### config.mk
export PLATFORM = asap7
export DESIGN_NAME = trap_commit_flat
export DESIGN_NICKNAME = d
export VERILOG_FILES = /design/src/rtl/trap_commit_pkg.sv /design/src/rtl/trap_commit_if.sv /design/src/rtl/trap_commit_mstatus_xfer.sv /design/src/rtl/trap_commit.sv /design/src/flat_wrapper.sv
export SDC_FILE = /design/constraint.sdc
export NUM_CORES = 1
export LEC_CHECK = 0
export ABC_AREA = 1
export ABC_CLOCK_PERIOD_IN_PS = 1825
export BUFFER_PORTS_ARGS = -buffer_cell BUFx2_ASAP7_75t_R
export CORE_MARGIN = 2
export CORE_UTILIZATION = 49
export CORNER = WC
export CTS_BUF_LIST = BUFx8_ASAP7_75t_R
export DETAILED_ROUTE_END_ITERATION = 8
export MAX_ROUTING_LAYER = M5
export PLACE_DENSITY = 0.76
export SYNTH_ARGS = -nofsm -noshare
export SYNTH_HDL_FRONTEND = slang
export SYNTH_SLANG_ARGS = --single-unit
### constraint.sdc
# times in ps, capacitances in fF
create_clock -name clk -period 1825 [get_ports clk]
set_input_delay 182.5 -clock clk [delete_from_list [all_inputs] [get_ports clk]]
set_output_delay 182.5 -clock clk [all_outputs]
set_load 2 [all_outputs]
### src/rtl/trap_commit_pkg.sv
// Shared constants and types for the commit stage: CSR addresses and
// privilege encodings (common), commit bundle and trap FSM state (pipes).

package common;
    localparam logic [11:0] CSR_MSTATUS = 12'h300;
    localparam logic [11:0] CSR_MTVEC   = 12'h305;
    localparam logic [11:0] CSR_MEPC    = 12'h341;
    localparam logic [11:0] CSR_MCAUSE  = 12'h342;
    localparam logic [11:0] CSR_MTVAL   = 12'h343;

    localparam logic [1:0]  PRIV_U      = 2'd0;
    localparam logic [1:0]  PRIV_M      = 2'd3;

    // mstatus field positions
    localparam int unsigned MSTATUS_MIE    = 3;
    localparam int unsigned MSTATUS_MPIE   = 7;
    localparam int unsigned MSTATUS_MPP_LO = 11;
    localparam int unsigned MSTATUS_MPP_HI = 12;
endpackage

package pipes;
    localparam int unsigned DATA_W = 64;

    // One memory-stage instruction as presented to commit
    typedef struct packed {
        logic              valid;
        logic [DATA_W-1:0] pc;
        logic              regwrite;
        logic [4:0]        dst;
        logic [DATA_W-1:0] result;
        logic              csrwrite;
        logic [11:0]       csraddr;
        logic [DATA_W-1:0] csrdata;
        logic              excep;
        logic [DATA_W-1:0] cause;
        logic [DATA_W-1:0] tval;
        logic              mret;
    } commit_data_t;

    typedef enum logic [1:0] {
        IDLE,
        T_CAUSE,
        T_TVAL,
        T_STATUS
    } trap_state_t;
endpackage

### src/rtl/trap_commit_if.sv
// Commit bus: memory-stage instruction in, GPR/CSR write side and fetch
// redirect out. master = upstream/environment, slave = trap_commit.

interface trap_commit_if #(
    parameter int unsigned XLEN = 64
);
    logic            in_valid;
    logic            in_ready;
    logic [XLEN-1:0] in_pc;
    logic            in_regwrite;
    logic [4:0]      in_dst;
    logic [XLEN-1:0] in_result;
    logic            in_csrwrite;
    logic [11:0]     in_csraddr;
    logic [XLEN-1:0] in_csrdata;
    logic            in_excep;
    logic [XLEN-1:0] in_cause;
    logic [XLEN-1:0] in_tval;
    logic            in_mret;
    logic [XLEN-1:0] mstatus_q;
    logic [XLEN-1:0] mtvec_q;
    logic [XLEN-1:0] mepc_q;
    logic            wen;
    logic [4:0]      wa;
    logic [XLEN-1:0] wd;
    logic            csr_wen;
    logic [11:0]     csr_wa;
    logic [XLEN-1:0] csr_wd;
    logic            redirect_valid;
    logic [XLEN-1:0] redirect_pc;
    logic [1:0]      priv;
    logic [63:0]     instret;

    modport master (
        output in_valid, in_pc, in_regwrite, in_dst, in_result,
               in_csrwrite, in_csraddr, in_csrdata, in_excep, in_cause,
               in_tval, in_mret, mstatus_q, mtvec_q, mepc_q,
        input  in_ready, wen, wa, wd, csr_wen, csr_wa, csr_wd,
               redirect_valid, redirect_pc, priv, instret
    );

    modport slave (
        input  in_valid, in_pc, in_regwrite, in_dst, in_result,
               in_csrwrite, in_csraddr, in_csrdata, in_excep, in_cause,
               in_tval, in_mret, mstatus_q, mtvec_q, mepc_q,
        output in_ready, wen, wa, wd, csr_wen, csr_wa, csr_wd,
               redirect_valid, redirect_pc, priv, instret
    );
endinterface

### src/rtl/trap_commit_mstatus_xfer.sv
// mstatus transforms for trap entry and mret, plus the privilege mret returns to.

module mstatus_xfer
    import common::*;
#(
    parameter int unsigned XLEN = 64
) (
    input  logic [XLEN-1:0] trap_src,
    input  logic [1:0]      trap_priv,
    input  logic [XLEN-1:0] mret_src,
    output logic [XLEN-1:0] trap_val,
    output logic [XLEN-1:0] mret_val,
    output logic [1:0]      mret_priv
);

    // Trap: stash MIE in MPIE, mask interrupts, record the trapping privilege.
    // mret: restore MIE from MPIE, re-arm MPIE, drop MPP back to U.
    always_comb begin
        trap_val                                = trap_src;
        trap_val[MSTATUS_MPIE]                  = trap_src[MSTATUS_MIE];
        trap_val[MSTATUS_MIE]                   = 1'b0;
        trap_val[MSTATUS_MPP_HI:MSTATUS_MPP_LO] = trap_priv;

        mret_val                                = mret_src;
        mret_val[MSTATUS_MIE]                   = mret_src[MSTATUS_MPIE];
        mret_val[MSTATUS_MPIE]                  = 1'b1;
        mret_val[MSTATUS_MPP_HI:MSTATUS_MPP_LO] = PRIV_U;
    end

    assign mret_priv = mret_src[MSTATUS_MPP_HI:MSTATUS_MPP_LO];

endmodule

### src/rtl/trap_commit.sv
// Writeback/commit stage: retires GPR/CSR writes, counts retired
// instructions, sequences trap entry over the single CSR write port,
// executes mret and owns the current privilege mode.

module trap_commit
    import common::*;
    import pipes::*;
#(
    parameter int unsigned XLEN         = 64,
    parameter bit          MTVEC_VEC_EN = 1'b1
) (
    input  logic          clk,
    input  logic          reset,
    trap_commit_if.slave  bus
);

    trap_state_t     state_q, state_d;
    commit_data_t    cur;
    logic [XLEN-1:0] cause_q;
    logic [XLEN-1:0] tval_q;
    logic [XLEN-1:0] mstatus_snap_q;
    logic [1:0]      priv_snap_q;
    logic [1:0]      priv_q;
    logic [63:0]     instret_q;

    logic [XLEN-1:0] trap_mstatus;
    logic [XLEN-1:0] mret_mstatus;
    logic [1:0]      mret_priv;
    logic [XLEN-1:0] trap_base;
    logic            trap_vectored;
    logic [XLEN-1:0] trap_target;
    logic            accept;

    // Bundle the incoming instruction fields
    always_comb begin
        cur.valid    = bus.in_valid;
        cur.pc       = DATA_W'(bus.in_pc);
        cur.regwrite = bus.in_regwrite;
        cur.dst      = bus.in_dst;
        cur.result   = DATA_W'(bus.in_result);
        cur.csrwrite = bus.in_csrwrite;
        cur.csraddr  = bus.in_csraddr;
        cur.csrdata  = DATA_W'(bus.in_csrdata);
        cur.excep    = bus.in_excep;
        cur.cause    = DATA_W'(bus.in_cause);
        cur.tval     = DATA_W'(bus.in_tval);
        cur.mret     = bus.in_mret;
    end

    assign accept = cur.valid && (state_q == IDLE);

    mstatus_xfer #(
        .XLEN (XLEN)
    ) u_mstatus_xfer (
        .trap_src  (mstatus_snap_q),
        .trap_priv (priv_snap_q),
        .mret_src  (bus.mstatus_q),
        .trap_val  (trap_mstatus),
        .mret_val  (mret_mstatus),
        .mret_priv (mret_priv)
    );

    // Trap vector: direct base, or base + 4*cause for vectored interrupts
    always_comb begin
        trap_base     = {bus.mtvec_q[XLEN-1:2], 2'b00};
        trap_vectored = MTVEC_VEC_EN && (bus.mtvec_q[1:0] == 2'b01) && cause_q[XLEN-1];
        trap_target   = trap_vectored ? trap_base + XLEN'({cause_q[5:0], 2'b00}) : trap_base;
    end

    // Next state and commit outputs; everything held at zero while reset is asserted
    always_comb begin
        state_d            = state_q;
        bus.in_ready       = 1'b0;
        bus.wen            = 1'b0;
        bus.wa             = '0;
        bus.wd             = '0;
        bus.csr_wen        = 1'b0;
        bus.csr_wa         = '0;
        bus.csr_wd         = '0;
        bus.redirect_valid = 1'b0;
        bus.redirect_pc    = '0;
        if (!reset) begin
            unique case (state_q)
                IDLE: begin
                    bus.in_ready = 1'b1;
                    if (cur.valid) begin
                        if (cur.excep) begin
                            bus.csr_wen = 1'b1;
                            bus.csr_wa  = CSR_MEPC;
                            bus.csr_wd  = XLEN'(cur.pc);
                            state_d     = T_CAUSE;
                        end else if (cur.mret) begin
                            bus.csr_wen        = 1'b1;
                            bus.csr_wa         = CSR_MSTATUS;
                            bus.csr_wd         = mret_mstatus;
                            bus.redirect_valid = 1'b1;
                            bus.redirect_pc    = bus.mepc_q;
                        end else begin
                            bus.wen     = cur.regwrite && (cur.dst != 5'd0);
                            bus.wa      = cur.dst;
                            bus.wd      = XLEN'(cur.result);
                            bus.csr_wen = cur.csrwrite;
                            bus.csr_wa  = cur.csraddr;
                            bus.csr_wd  = XLEN'(cur.csrdata);
                        end
                    end
                end
                T_CAUSE: begin
                    bus.csr_wen = 1'b1;
                    bus.csr_wa  = CSR_MCAUSE;
                    bus.csr_wd  = cause_q;
                    state_d     = T_TVAL;
                end
                T_TVAL: begin
                    bus.csr_wen = 1'b1;
                    bus.csr_wa  = CSR_MTVAL;
                    bus.csr_wd  = tval_q;
                    state_d     = T_STATUS;
                end
                T_STATUS: begin
                    bus.csr_wen        = 1'b1;
                    bus.csr_wa         = CSR_MSTATUS;
                    bus.csr_wd         = trap_mstatus;
                    bus.redirect_valid = 1'b1;
                    bus.redirect_pc    = trap_target;
                    state_d            = IDLE;
                end
            endcase
        end
    end

    // State, trap context latch, privilege and retire counter
    always_ff @(posedge clk or posedge reset) begin
        if (reset) begin
            state_q        <= IDLE;
            cause_q        <= '0;
            tval_q         <= '0;
            mstatus_snap_q <= '0;
            priv_snap_q    <= PRIV_M;
            priv_q         <= PRIV_M;
            instret_q      <= '0;
        end else begin
            state_q <= state_d;
            if (accept) begin
                if (cur.excep) begin
                    cause_q        <= XLEN'(cur.cause);
                    tval_q         <= XLEN'(cur.tval);
                    mstatus_snap_q <= bus.mstatus_q;
                    priv_snap_q    <= priv_q;
                end else if (cur.mret) begin
                    priv_q    <= mret_priv;
                    instret_q <= instret_q + 64'd1;
                end else begin
                    instret_q <= instret_q + 64'd1;
                end
            end
            if (state_q == T_STATUS) begin
                priv_q <= PRIV_M;
            end
        end
    end

    assign bus.priv    = priv_q;
    assign bus.instret = instret_q;

endmodule

### src/flat_wrapper.sv
// flat-port wrapper written by rule: the top's interface ports become plain ports
module trap_commit_flat import common::*; import pipes::*;
#(
    parameter int unsigned XLEN         = 64,
    parameter bit          MTVEC_VEC_EN = 1'b1
)
  (clk, reset, bus_in_valid, bus_in_pc, bus_in_regwrite, bus_in_dst, bus_in_result, bus_in_csrwrite, bus_in_csraddr, bus_in_csrdata, bus_in_excep, bus_in_cause, bus_in_tval, bus_in_mret, bus_mstatus_q, bus_mtvec_q, bus_mepc_q, bus_in_ready, bus_wen, bus_wa, bus_wd, bus_csr_wen, bus_csr_wa, bus_csr_wd, bus_redirect_valid, bus_redirect_pc, bus_priv, bus_instret);
  trap_commit_if #(.XLEN(XLEN)) bus_i ();
  input  logic clk;
  input  logic reset;
  input wire logic [$bits(bus_i.in_valid)-1:0] bus_in_valid;
  input wire logic [$bits(bus_i.in_pc)-1:0] bus_in_pc;
  input wire logic [$bits(bus_i.in_regwrite)-1:0] bus_in_regwrite;
  input wire logic [$bits(bus_i.in_dst)-1:0] bus_in_dst;
  input wire logic [$bits(bus_i.in_result)-1:0] bus_in_result;
  input wire logic [$bits(bus_i.in_csrwrite)-1:0] bus_in_csrwrite;
  input wire logic [$bits(bus_i.in_csraddr)-1:0] bus_in_csraddr;
  input wire logic [$bits(bus_i.in_csrdata)-1:0] bus_in_csrdata;
  input wire logic [$bits(bus_i.in_excep)-1:0] bus_in_excep;
  input wire logic [$bits(bus_i.in_cause)-1:0] bus_in_cause;
  input wire logic [$bits(bus_i.in_tval)-1:0] bus_in_tval;
  input wire logic [$bits(bus_i.in_mret)-1:0] bus_in_mret;
  input wire logic [$bits(bus_i.mstatus_q)-1:0] bus_mstatus_q;
  input wire logic [$bits(bus_i.mtvec_q)-1:0] bus_mtvec_q;
  input wire logic [$bits(bus_i.mepc_q)-1:0] bus_mepc_q;
  output wire logic [$bits(bus_i.in_ready)-1:0] bus_in_ready;
  output wire logic [$bits(bus_i.wen)-1:0] bus_wen;
  output wire logic [$bits(bus_i.wa)-1:0] bus_wa;
  output wire logic [$bits(bus_i.wd)-1:0] bus_wd;
  output wire logic [$bits(bus_i.csr_wen)-1:0] bus_csr_wen;
  output wire logic [$bits(bus_i.csr_wa)-1:0] bus_csr_wa;
  output wire logic [$bits(bus_i.csr_wd)-1:0] bus_csr_wd;
  output wire logic [$bits(bus_i.redirect_valid)-1:0] bus_redirect_valid;
  output wire logic [$bits(bus_i.redirect_pc)-1:0] bus_redirect_pc;
  output wire logic [$bits(bus_i.priv)-1:0] bus_priv;
  output wire logic [$bits(bus_i.instret)-1:0] bus_instret;
  assign bus_i.in_valid = bus_in_valid;
  assign bus_i.in_pc = bus_in_pc;
  assign bus_i.in_regwrite = bus_in_regwrite;
  assign bus_i.in_dst = bus_in_dst;
  assign bus_i.in_result = bus_in_result;
  assign bus_i.in_csrwrite = bus_in_csrwrite;
  assign bus_i.in_csraddr = bus_in_csraddr;
  assign bus_i.in_csrdata = bus_in_csrdata;
  assign bus_i.in_excep = bus_in_excep;
  assign bus_i.in_cause = bus_in_cause;
  assign bus_i.in_tval = bus_in_tval;
  assign bus_i.in_mret = bus_in_mret;
  assign bus_i.mstatus_q = bus_mstatus_q;
  assign bus_i.mtvec_q = bus_mtvec_q;
  assign bus_i.mepc_q = bus_mepc_q;
  assign bus_in_ready = bus_i.in_ready;
  assign bus_wen = bus_i.wen;
  assign bus_wa = bus_i.wa;
  assign bus_wd = bus_i.wd;
  assign bus_csr_wen = bus_i.csr_wen;
  assign bus_csr_wa = bus_i.csr_wa;
  assign bus_csr_wd = bus_i.csr_wd;
  assign bus_redirect_valid = bus_i.redirect_valid;
  assign bus_redirect_pc = bus_i.redirect_pc;
  assign bus_priv = bus_i.priv;
  assign bus_instret = bus_i.instret;
  trap_commit #(.XLEN(XLEN), .MTVEC_VEC_EN(MTVEC_VEC_EN)) u_core (.clk(clk), .reset(reset), .bus(bus_i));
endmodule
### asap7_excerpts/config.mk
# Excerpt of asap7/config.mk
# The design's config.mk overrides what is set with ?=.
export DONT_USE_CELLS          = *x1p*_ASAP7* *xp*_ASAP7*
export DONT_USE_CELLS          += SDF* ICG*
export PLACE_DENSITY ?= 0.60
export MIN_ROUTING_LAYER       ?= M2
export MIN_CLK_ROUTING_LAYER   ?= M4
export MAX_ROUTING_LAYER       ?= M7
### asap7_excerpts/tech.lef
# Excerpt of asap7/lef/asap7_tech_1x_201209.lef
LAYER M2
  TYPE ROUTING ;
  DIRECTION HORIZONTAL ;
  WIDTH 0.018 ;
  PITCH 0.045 0.036 ;
END M2
LAYER M3
  TYPE ROUTING ;
  DIRECTION VERTICAL ;
  PITCH 0.036 ;
  WIDTH 0.018 ;
END M3
LAYER M4
  TYPE ROUTING ;
  DIRECTION HORIZONTAL ;
  PITCH 0.048 ;
  WIDTH 0.024 ;
END M4
LAYER M5
  TYPE ROUTING ;
  DIRECTION VERTICAL ;
  PITCH 0.048 ;
  WIDTH 0.024 ;
END M5
LAYER M6
  TYPE ROUTING ;
  DIRECTION HORIZONTAL ;
  PITCH 0.064 ;
  WIDTH 0.032 ;
END M6
LAYER M7
  TYPE ROUTING ;
  DIRECTION VERTICAL ;
  PITCH 0.064 ;
  WIDTH 0.032 ;
  TYPE ROUTING ;
  DIRECTION VERTICAL ;
END M7
# Excerpt of asap7/lef/asap7sc7p5t_28_R_1x_220121a.lef
SITE asap7sc7p5t
  CLASS CORE ;
  SIZE 0.054 BY 0.270 ;
END asap7sc7p5t
### asap7_excerpts/setRC.tcl
# Excerpt of asap7/setRC.tcl
# Resistance in kohm and capacitance in fF, per um of wire. Final timing uses extracted values instead.
set_layer_rc -layer M2 -resistance 4.62311E-02 -capacitance 1.84542E-01
set_layer_rc -layer M3 -resistance 3.63251E-02 -capacitance 1.53955E-01
set_layer_rc -layer M4 -resistance 2.03083E-02 -capacitance 1.89434E-01
set_layer_rc -layer M5 -resistance 1.93005E-02 -capacitance 1.71593E-01
set_layer_rc -layer M6 -resistance 1.18619E-02 -capacitance 1.76146E-01
set_layer_rc -layer M7 -resistance 1.25311E-02 -capacitance 1.47030E-01
set_wire_rc -signal -resistance 3.23151E-02 -capacitance 1.73323E-01
set_wire_rc -clock -resistance 5.13971E-02 -capacitance 1.44549E-01
### asap7_excerpts/cells.lib
/* Excerpt of the cell library that the flow read, with its values unchanged. Cells: for some kinds
   of gate, the type with the most instances after synthesis of run 1. Some cells of the worst setup
   path after layout of run 1 are included. Delay tables are given for some arcs of that path. The
   other tables are samples, cut to their first index points. Units and nominal conditions, the same
   in each file, are given once. Other cells, attributes and tables are omitted. */
/* asap7/lib/NLDM/asap7sc7p5t_AO_RVT_SS_nldm_211120.lib.gz */
library (asap7sc7p5t_AO_RVT_SS_nldm_211120) {
  delay_model : table_lookup;
  capacitive_load_unit (1,ff);
  leakage_power_unit : "1pW";
  time_unit : "1ps";
  voltage_unit : "1V";
  nom_temperature : 100;
  nom_voltage : 0.63;
  operating_conditions (PVT_0P63V_100C) {
    process : 1;
    temperature : 100;
    voltage : 0.63;
  }
  cell (AO21x1_ASAP7_75t_R) {
    area : 0.08748;
    leakage_power () {
      value : 1595.57;
    }
    pin (Y) {
      direction : output;
      function : "(A1 * A2) + (B)";
      max_capacitance : 46.08;
    }
    pin (A1) {
      direction : input;
      capacitance : 0.514506;
    }
    pin (A2) {
      direction : input;
      capacitance : 0.528252;
    }
    pin (B) {
      direction : input;
      capacitance : 0.529141;
    }
  }
}
/* asap7/lib/NLDM/asap7sc7p5t_INVBUF_RVT_SS_nldm_220122.lib.gz */
library (asap7sc7p5t_INVBUF_RVT_SS_nldm_211120) {
  lu_table_template (delay_template_7x7_x1) {
    variable_1 : input_net_transition;
    variable_2 : total_output_net_capacitance;
  }
  cell (BUFx6f_ASAP7_75t_R) {
    area : 0.1458;
    pin (Y) {
      direction : output;
      function : "A";
      max_capacitance : 184.32;
      timing () {
        related_pin : "A";
        timing_sense : positive_unate;
        timing_type : combinational;
        cell_rise (delay_template_7x7_x1) {
          index_1 ("5, 10, 20, 40, 80, 160, 320");
          index_2 ("2.88, 5.76, 11.52, 23.04, 46.08, 92.16, 184.32");
          values ( \
            "20.5335, 24.3213, 31.0418, 43.7513, 68.6791, 118.332, 217.476", \
            "22.4354, 26.2877, 32.9521, 45.683, 70.6435, 120.283, 219.439", \
            "26.0903, 29.8465, 36.5101, 49.2132, 74.2049, 123.891, 223.056", \
            "32.6793, 36.4116, 43.1712, 55.8653, 80.8319, 130.511, 229.672", \
            "41.9632, 45.89, 52.7456, 65.4894, 90.5078, 140.126, 239.295", \
            "55.0518, 59.2984, 66.3618, 79.146, 104.113, 153.693, 252.871", \
            "72.2747, 77.3622, 84.9622, 97.9026, 122.668, 172.183, 271.924" \
          );
        }
      }
    }
    pin (A) {
      direction : input;
      capacitance : 1.11924;
    }
  }
  cell (INVx1_ASAP7_75t_R) {
    area : 0.04374;
    leakage_power () {
      value : 707.158;
    }
    pin (Y) {
      direction : output;
      function : "!A";
      max_capacitance : 46.08;
    }
    pin (A) {
      direction : input;
      capacitance : 0.578766;
    }
  }
}
/* asap7/lib/NLDM/asap7sc7p5t_SEQ_RVT_SS_nldm_220123.lib */
library (asap7sc7p5t_SEQ_RVT_SS_nldm_220123) {
  lu_table_template (delay_template_7x7) {
    variable_1 : input_net_transition;
    variable_2 : total_output_net_capacitance;
  }
  power_lut_template (passive_power_template_7x1) {
    variable_1 : input_transition_time;
  }
  cell (DFFASRHQNx1_ASAP7_75t_R) {
    area : 0.37908;
    leakage_power () {
      value : 4004.39;
    }
    pin (QN) {
      direction : output;
      function : "IQN";
      max_capacitance : 46.08;
      timing () {
        related_pin : "CLK";
        timing_sense : non_unate;
        timing_type : rising_edge;
        cell_rise (delay_template_7x7) {
          index_1 ("5, 10, 20, 40, 80, 160, 320");
          index_2 ("0.72, 1.44, 2.88, 5.76, 11.52, 23.04, 46.08");
          values ( \
            "75.4111, 83.5419, 97.0244, 119.339, 158.132, 232.379, 380.235", \
            "77.2531, 85.3986, 98.8772, 121.191, 159.987, 234.236, 382.081", \
            "80.9714, 89.1247, 102.605, 124.919, 163.711, 237.961, 385.814", \
            "87.9139, 96.0466, 109.524, 131.846, 170.7, 245.036, 392.446", \
            "98.813, 106.946, 120.426, 142.748, 181.592, 255.913, 403.476", \
            "114.235, 122.371, 135.837, 158.144, 196.988, 271.286, 418.959", \
            "135.732, 143.872, 157.338, 179.663, 218.5, 292.651, 440.443" \
          );
        }
      }
    }
    pin (CLK) {
      direction : input;
      capacitance : 0.433982;
      internal_power () {
        when : "(!D * !RESETN * !SETN * !QN)";
        rise_power (passive_power_template_7x1) {
          index_1 ("5, 10");
          values ( \
            "0.212268, 0.210696" \
          );
        }
      }
    }
    pin (D) {
      direction : input;
      capacitance : 0.527811;
    }
    pin (RESETN) {
      direction : input;
      capacitance : 0.704025;
    }
    pin (SETN) {
      direction : input;
      capacitance : 1.02641;
    }
    ff (IQN,IQNN) {
      clear : "!SETN";
      clocked_on : "CLK";
      next_state : "!D";
      preset : "!RESETN";
    }
  }
}
/* asap7/lib/NLDM/asap7sc7p5t_SIMPLE_RVT_SS_nldm_211120.lib.gz */
library (asap7sc7p5t_SIMPLE_RVT_SS_nldm_211120) {
  lu_table_template (delay_template_7x7_x1) {
    variable_1 : input_net_transition;
    variable_2 : total_output_net_capacitance;
  }
  power_lut_template (power_template_7x7_x1) {
    variable_1 : input_transition_time;
    variable_2 : total_output_net_capacitance;
  }
  cell (AND2x2_ASAP7_75t_R) {
    area : 0.08748;
    pin (Y) {
      direction : output;
      function : "(A * B)";
      max_capacitance : 92.16;
      timing () {
        related_pin : "B";
        timing_sense : positive_unate;
        timing_type : combinational;
        cell_rise (delay_template_7x7_x1) {
          index_1 ("5, 10, 20, 40, 80, 160, 320");
          index_2 ("1.44, 2.88, 5.76, 11.52, 23.04, 46.08, 92.16");
          values ( \
            "27.9971, 33.6814, 43.6938, 62.556, 99.6417, 173.513, 321.044", \
            "29.6422, 35.3243, 45.3045, 64.2141, 101.282, 175.126, 322.664", \
            "32.8624, 38.5289, 48.544, 67.4141, 104.511, 178.392, 325.949", \
            "39.1545, 44.7979, 54.791, 73.6516, 110.788, 184.788, 332.309", \
            "48.3686, 54.1786, 64.3634, 83.3068, 120.4, 194.307, 341.884", \
            "61.0362, 67.081, 77.093, 96.362, 133.583, 207.427, 354.98", \
            "77.367, 84.0879, 94.6544, 113.627, 150.68, 225.064, 372.528" \
          );
        }
      }
    }
    pin (A) {
      direction : input;
      capacitance : 0.447496;
    }
    pin (B) {
      direction : input;
      capacitance : 0.490388;
    }
  }
  cell (NAND2x1_ASAP7_75t_R) {
    area : 0.08748;
    leakage_power () {
      value : 1019.9;
    }
    pin (Y) {
      direction : output;
      function : "(!A) + (!B)";
      max_capacitance : 46.08;
    }
    pin (A) {
      direction : input;
      capacitance : 0.924899;
    }
    pin (B) {
      direction : input;
      capacitance : 0.924444;
    }
  }
  cell (NOR2x1_ASAP7_75t_R) {
    area : 0.08748;
    leakage_power () {
      value : 1352.53;
    }
    pin (Y) {
      direction : output;
      function : "(!A * !B)";
      max_capacitance : 46.08;
      internal_power () {
        related_pin : "B";
        rise_power (power_template_7x7_x1) {
          index_1 ("5, 10");
          index_2 ("0.72, 1.44");
          values ( \
            "0.179063, 0.181669", \
            "0.174262, 0.177388" \
          );
        }
      }
    }
    pin (A) {
      direction : input;
      capacitance : 0.940205;
    }
    pin (B) {
      direction : input;
      capacitance : 0.955654;
    }
  }
}
The excerpt's cells in the synthesized netlist of run 1.
Instances and area: INVx1 (count 310, area 13.559 sq um); NOR2x1 (count 296, area 25.894 sq um); DFFASRHQNx1 (count 259, area 98.182 sq um); AO21x1 (count 257, area 22.482 sq um); NAND2x1 (count 154, area 13.472 sq um); AND2x2 (count 132, area 11.547 sq um); types not in the excerpt (30) (count 902, area 97.380 sq um); total (count 2310, area 282.517 sq um).

Cell delays on the worst setup path of the routed design of run 1. With extracted wires. A load is pins plus wire; the timer also models wire resistance, so a delay can differ from the table's value at that load.

Path type: flip-flop to output port. Launch clock arrival: 116.0 ps.

Arcs: DFFASRHQNx1 (timing arc CLK->QN, transitions rise->rise, wire delay to the input 0.0 ps, input slew 21.6 ps, fanout 9, load 6.80 fF, arc delay 131.8 ps); BUFx2 (timing arc A->Y, transitions rise->rise, wire delay to the input 0.3 ps, input slew 118.7 ps, fanout 17, load 14.51 fF, arc delay 93.6 ps); AND2x2 (timing arc B->Y, transitions rise->rise, wire delay to the input 4.2 ps, input slew 118.6 ps, fanout 3, load 2.57 fF, arc delay 59.1 ps); INVx1 (timing arc A->Y, transitions rise->fall, wire delay to the input 0.1 ps, input slew 29.2 ps, fanout 2, load 2.60 fF, arc delay 26.2 ps); NOR2x2 (timing arc B->Y, transitions fall->rise, wire delay to the input 0.1 ps, input slew 32.6 ps, fanout 22, load 16.93 fF, arc delay 69.0 ps); BUFx5 (timing arc A->Y, transitions rise->rise, wire delay to the input 1.8 ps, input slew 133.1 ps, fanout 78, load 65.13 fF, arc delay 130.6 ps); BUFx6f (timing arc A->Y, transitions rise->rise, wire delay to the input 28.8 ps, input slew 232.6 ps, fanout 72, load 60.59 fF, arc delay 120.6 ps); AO221x1 (timing arc B2->Y, transitions rise->rise, wire delay to the input 18.6 ps, input slew 174.1 ps, fanout 1, load 0.89 fF, arc delay 65.5 ps); AO21x1 (timing arc B->Y, transitions rise->rise, wire delay to the input 0.1 ps, input slew 26.7 ps, fanout 1, load 0.63 fF, arc delay 26.3 ps); AO21x1 (timing arc B->Y, transitions rise->rise, wire delay to the input 0.0 ps, input slew 18.7 ps, fanout 1, load 0.76 fF, arc delay 24.8 ps); AND2x2 (timing arc B->Y, transitions rise->rise, wire delay to the input 0.1 ps, input slew 20.5 ps, fanout 1, load 0.84 fF, arc delay 30.7 ps); BUFx2 (timing arc A->Y, transitions rise->rise, wire delay to the input 0.1 ps, input slew 19.2 ps, fanout 1, load 4.06 fF, arc delay 38.3 ps).

Data arrival time: 988.0 ps. Data required time: 1642.5 ps. Setup slack: 654.5 ps.

==> summary.txt, run 1 <==
Clock tree
  • CTS Buffer Depth: 3
  • CTS tree: done
  • Worst-Skew Late Latency: 117 ps
  • # H-tree levels: 2
  • Clock slew at reported path FFs: 22 ps
  • CTS Buf Count: 34
  • Hold Buf Count CTS: 0
  • CTS Root Cell: BUFx8
  • Clk sinks: 259
  • PostCTS Resize Cnt: 0
  • Post-CTS setup buffers: 0

Floorplan
  • Ports: 815
  • Core region area: 568 sq um
  • Die X-Extent: 28.0 um
  • Row count: 88
  • Die area: 785 sq um
  • Die height: 28.0 um
  • Starting Density: 49.7%

Finish
  • Post-route insts no fill: 3494
  • Nets: 3835
  • Layout fillers: 3101
  • Final Util: 63.1%
  • Share of cells above drive strength 1: 37.1%
  • Layout area overhead: 26.9%
  • Total inserted antenna cells: 0
  • Post-route cell area: 358 sq um

Critical path
  • Setup crit end kind: output port
  • Arr. time, crit path: 988 ps
  • Worst path slowest cell: DFFASRHQNx1
  • CP peak stage delay: 132 ps
  • CP bufs+invs: 5
  • Worst-path fanout max: 78
  • Setup CP Type: reg2out
  • CP top delay family: buffers and inverters
  • Worst endpoint required time: 1643 ps
  • Crit path launch type: register
  • Crit-path cells: BUFx2 > AND2x2 > INVx1 > NOR2x2 > BUFx5 > BUFx6f > AO221x1 > AO21x1 > AO21x1 > AND2x2 > BUFx2

Power
  • PD cells: 1980 mW/mm^2
  • Worst IR Drop VDD: 0.000727 V
  • Total Power: 0.710 mW
  • Lkg Pwr: 3860 nW

Timing
  • FMAX: 854 MHz
  • Final setup fails: 0
  • Setup slack after layout: 655 ps
  • Final hold vios: 0
  • Final worst-path cycle share: 64.1%
  • Final Skew: 8.15 ps
  • Pins Over Slew Limit: 72
  • Max_slew headroom: -15.4%
  • Setup TNS: 0 ps
  • Min Tclk post-route: 1170 ps
  • WHS: 93.8 ps
  • Unrepaired setup endpoints after global routing: no
  • Slew @ Worst Pin: 369 ps

Detailed routing
  • Pre-Repair DR Iteration Count: 4
  • DR WL M3: 5080 um
  • Detail Route Antenna Nets: 0
  • WL M2: 3260 um
  • WL final: 11300 um
  • DRC Markers: 0
  • Via density: 7.64
  • Vias: 26700
  • DRT iter0 DRCs: 897
  • M4 routed WL: 2000 um
  • Avg WL per Cell: 3.23 um

Global route
  • Largest net degree at the start of global routing: 99
  • Global-route wire length before repair: 15800 um
  • Vias in the first global route: 23900
  • GRT Resource Usage Total: 21.5%
  • Total gr overflow: 0

Placed design
  • Placement Cell Area: 350 sq um
  • I/O Buffers: 814
  • Setup WS pre-CTS: 807 ps
  • Cell count after placement: 3438
  • Dpl hpwl: 9320 um
  • Routability cong.: 0.864

Synth
  • Post-synthesis adder-cell area fraction: 0.119%
  • Xor/xnor cell area share of the yosys netlist: 3.29%
  • Simple-gate share of the synthesized area: 30.0%
  • Seq cells post-synth: 259
  • Distinct cells, synth: 36
  • Cells after Synth: 2310
  • Largest family of logic cells by synthesized area: simple AND/OR/NAND/NOR gates
  • Syn Area/Cell: 0.122 sq um
  • Synth top area share: 34.8%
  • Most area-hungry cell type in the Yosys netlist: DFFASRHQNx1
  • Register area share after synthesis: 34.8%
  • Compound-gate portion of the synthesized area: 23.2%
  • Top cells by area, synth: DFFASRHQNx1 (35%), NOR2x1 (9.2%), AO21x1 (8.0%)
  • Post-synthesis cell area: 283 sq um
  • Yosys synthesis warning count: 1

Worst hold path
  • Hold Crit Class: in2reg

Outcome
  • Violated checks: max-slew violations
  • Status: finished with violations

Job
  • MaxCap Viol Count: 0
[layer usage]
layer / GRT usage, % / share of wire [%] / vias up
M3: 32.0 / 45 / 2668
M6: - / 0 / 0
M1: - / - / 9423
M4: 10.6 / 18 / 571
M5: 8.09 / 8.5 / 0
M2: 30.9 / 29 / 14000
M7: - / 0 / -
[layout by cell type (no fill, tap or decap), drive strengths merged, types with 62 or more instances in the layout]
| cell | synthesis | layout |
|---|---|---|
| DFFASRHQN | 259 | 259 |
| BUF | 148 | 886 |
| TIEHI | 1 | 259 |
| OA21 | 62 | 62 |
| AND3 | 153 | 153 |
| INV | 310 | 322 |
| AND2 | 132 | 132 |
| AOI21 | 79 | 79 |
| NAND2 | 154 | 154 |
| AO21 | 257 | 257 |
| NOR2 | 298 | 298 |
[power by group]
part           internal (mW)  leakage (nW)  switching, mW
Clock                 0.0647           151         0.0480
Sequential             0.198           613         0.0405
Combinational          0.179          3100          0.176
Total                  0.442          3860          0.264
[path summary, 6_finish.rpt]
path                       depth (start not counted)                         startpoint  slack (ps)                               endpoint
max in group asynchronous                          3                              reset        1463         u_core.bus.priv[1]$_DFFE_PP1P_
min reg2reg                                        1  u_core.bus.instret[9]$_DFFE_PP0P_          94      u_core.bus.instret[9]$_DFFE_PP0P_
max                                               11      u_core.state_q[0]$_DFFE_PP0P_         655                          bus_csr_wd[1]
min                                                2                   bus_in_cause[29]          94         u_core.cause_q[29]$_DFFE_PP0P_
max reg2reg                                       11      u_core.state_q[0]$_DFFE_PP0P_         872     u_core.bus.instret[31]$_DFFE_PP0P_
min in group asynchronous                          2                              reset         135  u_core.mstatus_snap_q[56]$_DFFE_PP0P_
[state kept, by name, indices dropped and copies added, names as in the netlist]
signal,count
u_core.bus.instret,64
u_core.bus.priv,2
u_core.cause_q,64
u_core.mstatus_snap_q,61
u_core.priv_snap_q,2
u_core.state_q,2
u_core.tval_q,64
[synth_stat cells]
cell type and instances:
XNOR2x2 2, BUFx3 4, DFFASRHQNx1 259, MAJx2 1, TIEHIx1 1, AO32x1 16, OAI21x1 43, BUFx2 143
OA21x2 62, AO21x1 257, AND4x2 2, OR2x4 1, AND4x1 37, NOR2x2 2, OR5x1 1, AND3x4 1
OR3x1 56, AND2x2 132, INVx1 310, NAND2x1 154, FAx1 1, AO221x1 59, AND5x1 7, OR2x2 34
AND3x1 152, BUFx4f 1, OAI22x1 8, NOR2x1 296, NAND3x1 29, OR4x1 4, AO22x1 40, AOI21x1 79
AOI22x1 2, NOR3x1 12, XOR2x2 56, OA211x2 46
[worst register-to-register path, stage by stage (launching register included)]
cell         delay [ps]
DFFASRHQNx1         132
BUFx2                94
AND3x1               70
INVx1                41
NOR2x2               42
BUFx2               115
BUFx5               121
AND3x1              108
AND3x1               72
NAND2x1              30
OR3x1                49
XOR2x2               50
[final cells by class]
cell class                      instances  area (sq um)  area share, %
Multi-Input combinational cell       1592           160           44.6
Sequential cell                       259          98.2           27.4
Timing Repair Buffer                  842          62.0           17.3
Inverter                              310          13.7           3.82
Tie cell                              259          11.3           3.16
Clock buffer                           44          7.70           2.15
Tap cell                              176          5.13           1.43
Clock inverter                         12         0.598          0.167
[cell families (layout without fill, tap and decap cells)]
group	Yosys count	in the layout
fa+ha+maj	2	2
buf+inv	458	1208
xor+xnor	58	58
other cells	1	259
compound gates	612	612
simple gates	920	920
flops	259	259
Note: power is estimated with default switching activity, not from simulation.
==> run 2, diff against run 1 <==
ABC_CLOCK_PERIOD_IN_PS = 937   (was 1825)
CORE_UTILIZATION = 48   (was 49)
PLACE_DENSITY = 0.78   (was 0.76)
clock period = 937 ps   (was 1825 ps; I/O delays follow)
==> run 2 against run 1 <==
The run now ends clean. Sequential share of layout area shrank 0.54 points. Die area rose by 1.8%. Sequential cell count unchanged. Critical path type unchanged.
==> summary.txt, run 2 (synthesis results as in run 1) <==
Finish
  • Most frequent cells in the layout: BUFx2 (912), INVx1 (314), NOR2x1 (295)
  • Final Util: 62.9% (-0.17 points)
  • Layout area overhead: 29.4%
  • Total inserted antenna cells: 0 (unchanged)
  • Share of cells above drive strength 1: 38.9% (+1.8 points)
  • Nets: 3924 (+2.3%)
  • Commonest non-fill, non-tap cell in the layout: BUFx2
  • Post-route insts no fill: 3589 (+2.7%)

Critical path
  • Arr. time, crit path: 789 ps (-199 ps)
  • CP most frequent cell: AND2x2
  • Worst endpoint required time: 843 ps (-799 ps)
  • CP peak stage delay: 147 ps (+15 ps)
  • Crit path from: u_core.state_q[1]$_DFFE_PP0P_
  • Setup crit end kind: output port
  • R2r setup slk: 204 ps (-668 ps)
  • Critical Path End: bus_csr_wd[10]
  • R2r endpoint: u_core.bus.instret[14]$_DFFE_PP0P_
  • Worst-path fanout max: 69 (-12%)
  • Stages on the worst setup path: 9 (-2)
  • Crit path launch type: register
  • Worst path slowest cell: DFFASRHQNx1
  • CP bufs+invs: 4 (-1)
  • Crit-path cells: BUFx3 > AND2x2 > INVx1 > NOR2x2 > BUFx6f > AO221x1 > AO21x1 > AND2x2 > BUFx2
  • CP top delay family: buffers and inverters
  • Reg2reg start: u_core.state_q[1]$_DFFE_PP0P_
  • R2R cell count: 10 (-1)
  • Setup CP Type: reg2out

Clock tree
  • Clk sinks: 259 (unchanged)
  • CTS Buf Count: 35 (+2.9%)
  • CTS Root Cell: BUFx8
  • # H-tree levels: 2 (unchanged)
  • Worst-Skew Late Latency: 120 ps (+4 ps)
  • CTS tree: done
  • PostCTS Resize Cnt: 0 (unchanged)
  • Post-CTS setup buffers: 0 (unchanged)
  • Hold Buf Count CTS: 28 (+28)
  • CTS Buffer Depth: 3 (unchanged)
  • Clock slew at reported path FFs: 23 ps (about the same)

Timing
  • Setup TNS: 0 ps (unchanged)
  • Max_slew headroom: 6.63% (+22 points)
  • Final worst-path cycle share: 94.2%
  • WHS: 4.66 ps (-89.1 ps)
  • Final hold vios: 0 (unchanged)
  • Slew @ Worst Pin: 299 ps (-70.5 ps)
  • Unrepaired setup endpoints after global routing: no
  • Pins Over Slew Limit: 0 (-100%)
  • Final Skew: 9.64 ps (+1.49 ps)
  • Min Tclk post-route: 883 ps
  • Final setup fails: 0 (unchanged)
  • FMAX: 1130 MHz

Job
  • MaxCap Viol Count: 0 (unchanged)

Floorplan
  • Row count: 89 (+1.1%)
  • Die X-Extent: 28.3 um (+0.89%)
  • Die height: 28.3 um (+0.89%)
  • Ports: 815 (unchanged)
  • Die area: 799 sq um (+1.8%)
  • Core region area: 581 sq um (+2.3%)
  • Starting Density: 48.6% (-1.1 points)

Detailed routing
  • DRC Markers: 0 (unchanged)
  • WL final: 11300 um (unchanged)
  • Vias: 27200 (+2.1%)
  • Detail Route Antenna Nets: 0 (unchanged)
  • Avg WL per Cell: 3.15 um (-2.6%)
  • Via density: 7.59 (-0.64%)
  • Pre-Repair DR Iteration Count: 4 (unchanged)
  • DRT iter0 DRCs: 760 (-15%)

Placed design
  • I/O Buffers: 814 (unchanged)
  • Dpl hpwl: 9230 um (-0.98%)
  • Routability cong.: 0.783 (-9.4%)
  • Cell count after placement: 3455 (+0.49%)

Global route
  • Largest net degree at the start of global routing: 97 (-2.0%)
  • Total gr overflow: 0 (unchanged)
  • Vias in the first global route: 24600 (+2.7%)
  • GRT Resource Usage Total: 20.9% (-0.58 points)
  • Global-route wire length before repair: 15600 um (-1.1%)

Power
  • Worst IR Drop VDD: 0.00156 V (+110%)
  • Lkg Pwr: 3970 nW (+2.9%)
  • Total Power: 1.39 mW (+97%)
  • PD cells: 3810 mW/mm^2 (+93%)

Outcome
  • Status: finished clean

Worst hold path
  • Hold Crit Class: in2reg
==> run 2: how the worst min path moves through the flow <==
stage	from	endpoint	depth (start not counted)
floorplan	u_core.bus.instret[9]$_DFFE_PP0P_	u_core.bus.instret[9]$_DFFE_PP0P_	1
global route	bus_in_cause[58]	u_core.cause_q[58]$_DFFE_PP0P_	2
finish	bus_in_tval[40]	u_core.tval_q[40]$_DFFE_PP0P_	2
global placement	u_core.bus.instret[9]$_DFFE_PP0P_	u_core.bus.instret[9]$_DFFE_PP0P_	1
CTS	bus_in_cause[35]	u_core.cause_q[35]$_DFFE_PP0P_	2
detailed placement	u_core.bus.instret[9]$_DFFE_PP0P_	u_core.bus.instret[9]$_DFFE_PP0P_	1
==> run 2: through the flow <==
| stage | worst slack, ps | area (sq um) |
|---|---|---|
| after global placement | 192 | 352 |
| final | 54.0 | 366 |
| after CTS | 63.8 | 362 |
| after detailed placement | 185 | 352 |
| after global routing | 35.3 | 366 |
| after floorplan | 129 | 294 |
==> run 2: power by group <==
group | internal (mW) | switching (mW) | total (mW)
clock | 0.130 | 0.0988 | 0.229
combinational | 0.353 | 0.344 | 0.700
sequential | 0.385 | 0.0794 | 0.465
total | 0.869 | 0.522 | 1.39
==> run 2: routing by layer <==
layer	GRT usage, %	vias up	routed length, um
M5	8.01	0	978
M3	30.5	2842	4990
M7	-	-	0
M2	31.2	14200	3180
M1	-	9605	-
M4	9.83	585	2150
M6	-	0	0
==> run 2: worst register-to-register path, stage by stage (launching register included) <==
cell         delay [ps]
DFFASRHQNx1         145
AND3x1               72
INVx1                33
NOR2x2               54
BUFx2               147
AND3x1              110
NAND2x1              29
NOR2x1               28
NAND2x1              25
OA21x2               41
NOR2x1               16
==> run 2: area by class of cell <==
type / instances / area, sq um
sequential: 259 / 98.2
clock inverter: 16 / 0.919
fill: 3182 / 216
timing repair buffer: 930 / 68.6
tie: 259 / 11.3
inverter: 310 / 13.7
multi-input combinational: 1592 / 160
clock buffer: 45 / 7.87
tap: 178 / 5.19
==> run 3, diff against run 2 <==
REMOVE_ABC_BUFFERS = 1   (was unset)
==> run 3 against run 2 <==
Total power decreased by 1.2%. Cell count down 0.36%. Clock power decreased by 3%. Sequential share of layout area rose by 0.083 points. Core utilization is 0.19 points lower. Combinational power is 1% lower. Clock skew hardly changed. Wire length shrank 8.6%. Critical path depth shrank 1.
==> summary.txt, run 3 (synthesis results as in run 1) <==
Critical path
  • Setup CP Type: reg2out
  • CP peak stage delay: 161 ps (+13 ps)
  • Worst endpoint required time: 843 ps (about the same)
  • Crit-path cells: AND3x1 > INVx1 > NOR2x2 > AND2x2 > AO221x1 > AO21x1 > AND2x2 > BUFx2
  • Worst-path fanout max: 31 (-55%)
  • Arr. time, crit path: 779 ps (-10 ps)
  • CP most frequent cell: AND2x2
  • Setup crit end kind: output port
  • Crit path from: u_core.state_q[0]$_DFFE_PP0P_
  • Crit path launch type: register
  • Reg2reg start: u_core.state_q[1]$_DFFE_PP0P_
  • Worst path slowest cell: AND2x2

Floorplan
  • Starting Density: 48.6% (unchanged)
  • Core region area: 581 sq um (unchanged)
  • Die area: 799 sq um (unchanged)
  • Row count: 89 (unchanged)
  • Ports: 815 (unchanged)
  • Die X-Extent: 28.3 um (unchanged)
  • Die height: 28.3 um (unchanged)

Placed design
  • Cell count after placement: 3447 (-0.23%)
  • Routability cong.: 0.739 (-5.6%)
  • I/O Buffers: 814 (unchanged)
  • Dpl hpwl: 8430 um (-8.7%)
  • Setup WS pre-CTS: 195 ps (+10.2 ps)

Finish
  • Commonest non-fill, non-tap cell in the layout: BUFx2
  • Area of the multi-input gates: 160 sq um (unchanged)
  • Most frequent cells in the layout: BUFx2 (901), INVx1 (317), NOR2x1 (295)
  • Layout fillers: 3033 (-4.7%)
  • Post-route insts no fill: 3576 (-0.36%)
  • Nets: 3911 (-0.33%)
  • Final Util: 62.7% (-0.19 points)
  • Register Area: 98.2 sq um (unchanged)
  • Layout area overhead: 29.0%
  • Total inserted antenna cells: 0 (unchanged)
  • Share of cells above drive strength 1: 38.6% (-0.32 points)

Timing
  • Unrepaired setup endpoints after global routing: no
  • Min Tclk post-route: 873 ps (-9.86 ps)
  • Pins Over Slew Limit: 0 (unchanged)
  • Final setup fails: 0 (unchanged)
  • Slew @ Worst Pin: 269 ps (-29.3 ps)
  • FMAX: 1150 MHz (+1.1%)
  • Setup TNS: 0 ps (unchanged)
  • Final hold vios: 0 (unchanged)
  • Setup slack after layout: 63.8 ps (+9.86 ps)
  • Final Skew: 9.68 ps (+0.0423 ps)
  • Final worst-path cycle share: 93.2% (-1.1 points)
  • Max_slew headroom: 15.8% (+9.2 points)

Global route
  • Largest net degree at the start of global routing: 88 (-9.3%)
  • Global-route wire length before repair: 14700 um (-6.0%)
  • Total gr overflow: 0 (unchanged)
  • GRT Resource Usage Total: 19.2% (-1.7 points)
  • Vias in the first global route: 24200 (-1.6%)

Clock tree
  • # H-tree levels: 2 (unchanged)
  • Clk sinks: 259 (unchanged)
  • CTS Buf Count: 35 (unchanged)
  • Post-CTS setup buffers: 0 (unchanged)
  • CTS Buffer Depth: 3 (unchanged)
  • CTS Root Cell: BUFx8
  • PostCTS Resize Cnt: 0 (unchanged)
  • Clock slew at reported path FFs: 23 ps (about the same)
  • Hold Buf Count CTS: 1 (-96%)
  • CTS tree: done
  • Worst-Skew Late Latency: 120 ps (about the same)

Detailed routing
  • Via density: 7.44 (-2.1%)
  • Detail Route Antenna Nets: 0 (unchanged)
  • DRC Markers: 0 (unchanged)
  • Pre-Repair DR Iteration Count: 6 (+2)
  • Avg WL per Cell: 2.89 um (-8.3%)
  • Vias: 26600 (-2.4%)
  • DRT iter0 DRCs: 883 (+16%)
  • WL final: 10300 um (-8.6%)

Power
  • Worst IR Drop VDD: 0.00145 V (-7.5%)
  • PD cells: 3780 mW/mm^2 (-0.92%)
  • Lkg Pwr: 3940 nW (-0.82%)

Outcome
  • Status: finished clean

Worst hold path
  • Hold Crit Class: in2reg
  • HP Start: bus_in_tval[63]

Job
  • MaxCap Viol Count: 0 (unchanged)
[run 3: routing by layer]
layer / routed length [um] / part of all wire (%) / GRT usage [%] / vias to the layer above
M1: - / - / - / 9579
M2: 3090 / 30 / 30.0 / 13900
M3: 4480 / 43 / 27.6 / 2579
M4: 1920 / 19 / 9.11 / 568
M5: 836 / 8.1 / 6.49 / 0
M6: 0 / 0 / - / 0
M7: 0 / 0 / - / -
[run 3: layout make-up]
type / count / share of cell area [%]
clock inverter: 18 / 0.340
clock buffer: 43 / 2.06
sequential: 259 / 26.9
tap: 178 / 1.42
timing repair buffer: 917 / 18.5
multi-input combinational: 1592 / 43.9
inverter: 310 / 3.75
tie: 259 / 3.11
[run 3: path summary, 6_finish.rpt]
| path | endpoint | slack [ps] | depth (start not counted) |
|---|---|---|---|
| worst max register to register | u_core.mstatus_snap_q[43]$_DFFE_PP0P_ | 192 | 8 |
| worst min-delay path | u_core.tval_q[63]$_DFFE_PP0P_ | 6 | 2 |
| min in group asynchronous | u_core.cause_q[22]$_DFFE_PP0P_ | 39 | 2 |
| worst max-delay path | bus_csr_wd[6] | 64 | 8 |
| worst min register to register | u_core.bus.instret[24]$_DFFE_PP0P_ | 96 | 1 |
| max in group asynchronous | u_core.priv_snap_q[0]$_DFFE_PP1P_ | 485 | 4 |
[run 3: where the power goes]
part | leakage, nW | switching (mW) | internal [mW]
combinational | 3170 | 0.337 | 0.352
clock | 154 | 0.0966 | 0.125
sequential | 613 | 0.0768 | 0.385
[run 3: through the flow]
step	hold slack (ps)	instance area, sq um	total power [mW]
2_1_floorplan	88.6	283	1.08
3_3_place_gp	92.5	351	1.14
3_5_place_dp	95.1	351	1.15
4_1_cts	0.112	360	1.37
5_1_grt	0.0151	365	1.43
6_report	5.65	365	1.38
[run 3: worst max-delay path, delay by kind of cell, from the launching register on]
| kind | cells | cell delay, ps |
|---|---|---|
| AOI/OAI and AO/OA | 2 | 116 |
| buffers and inverters | 2 | 64 |
| DFF | 1 | 123 |
| and+or+nand+nor | 4 | 345 |
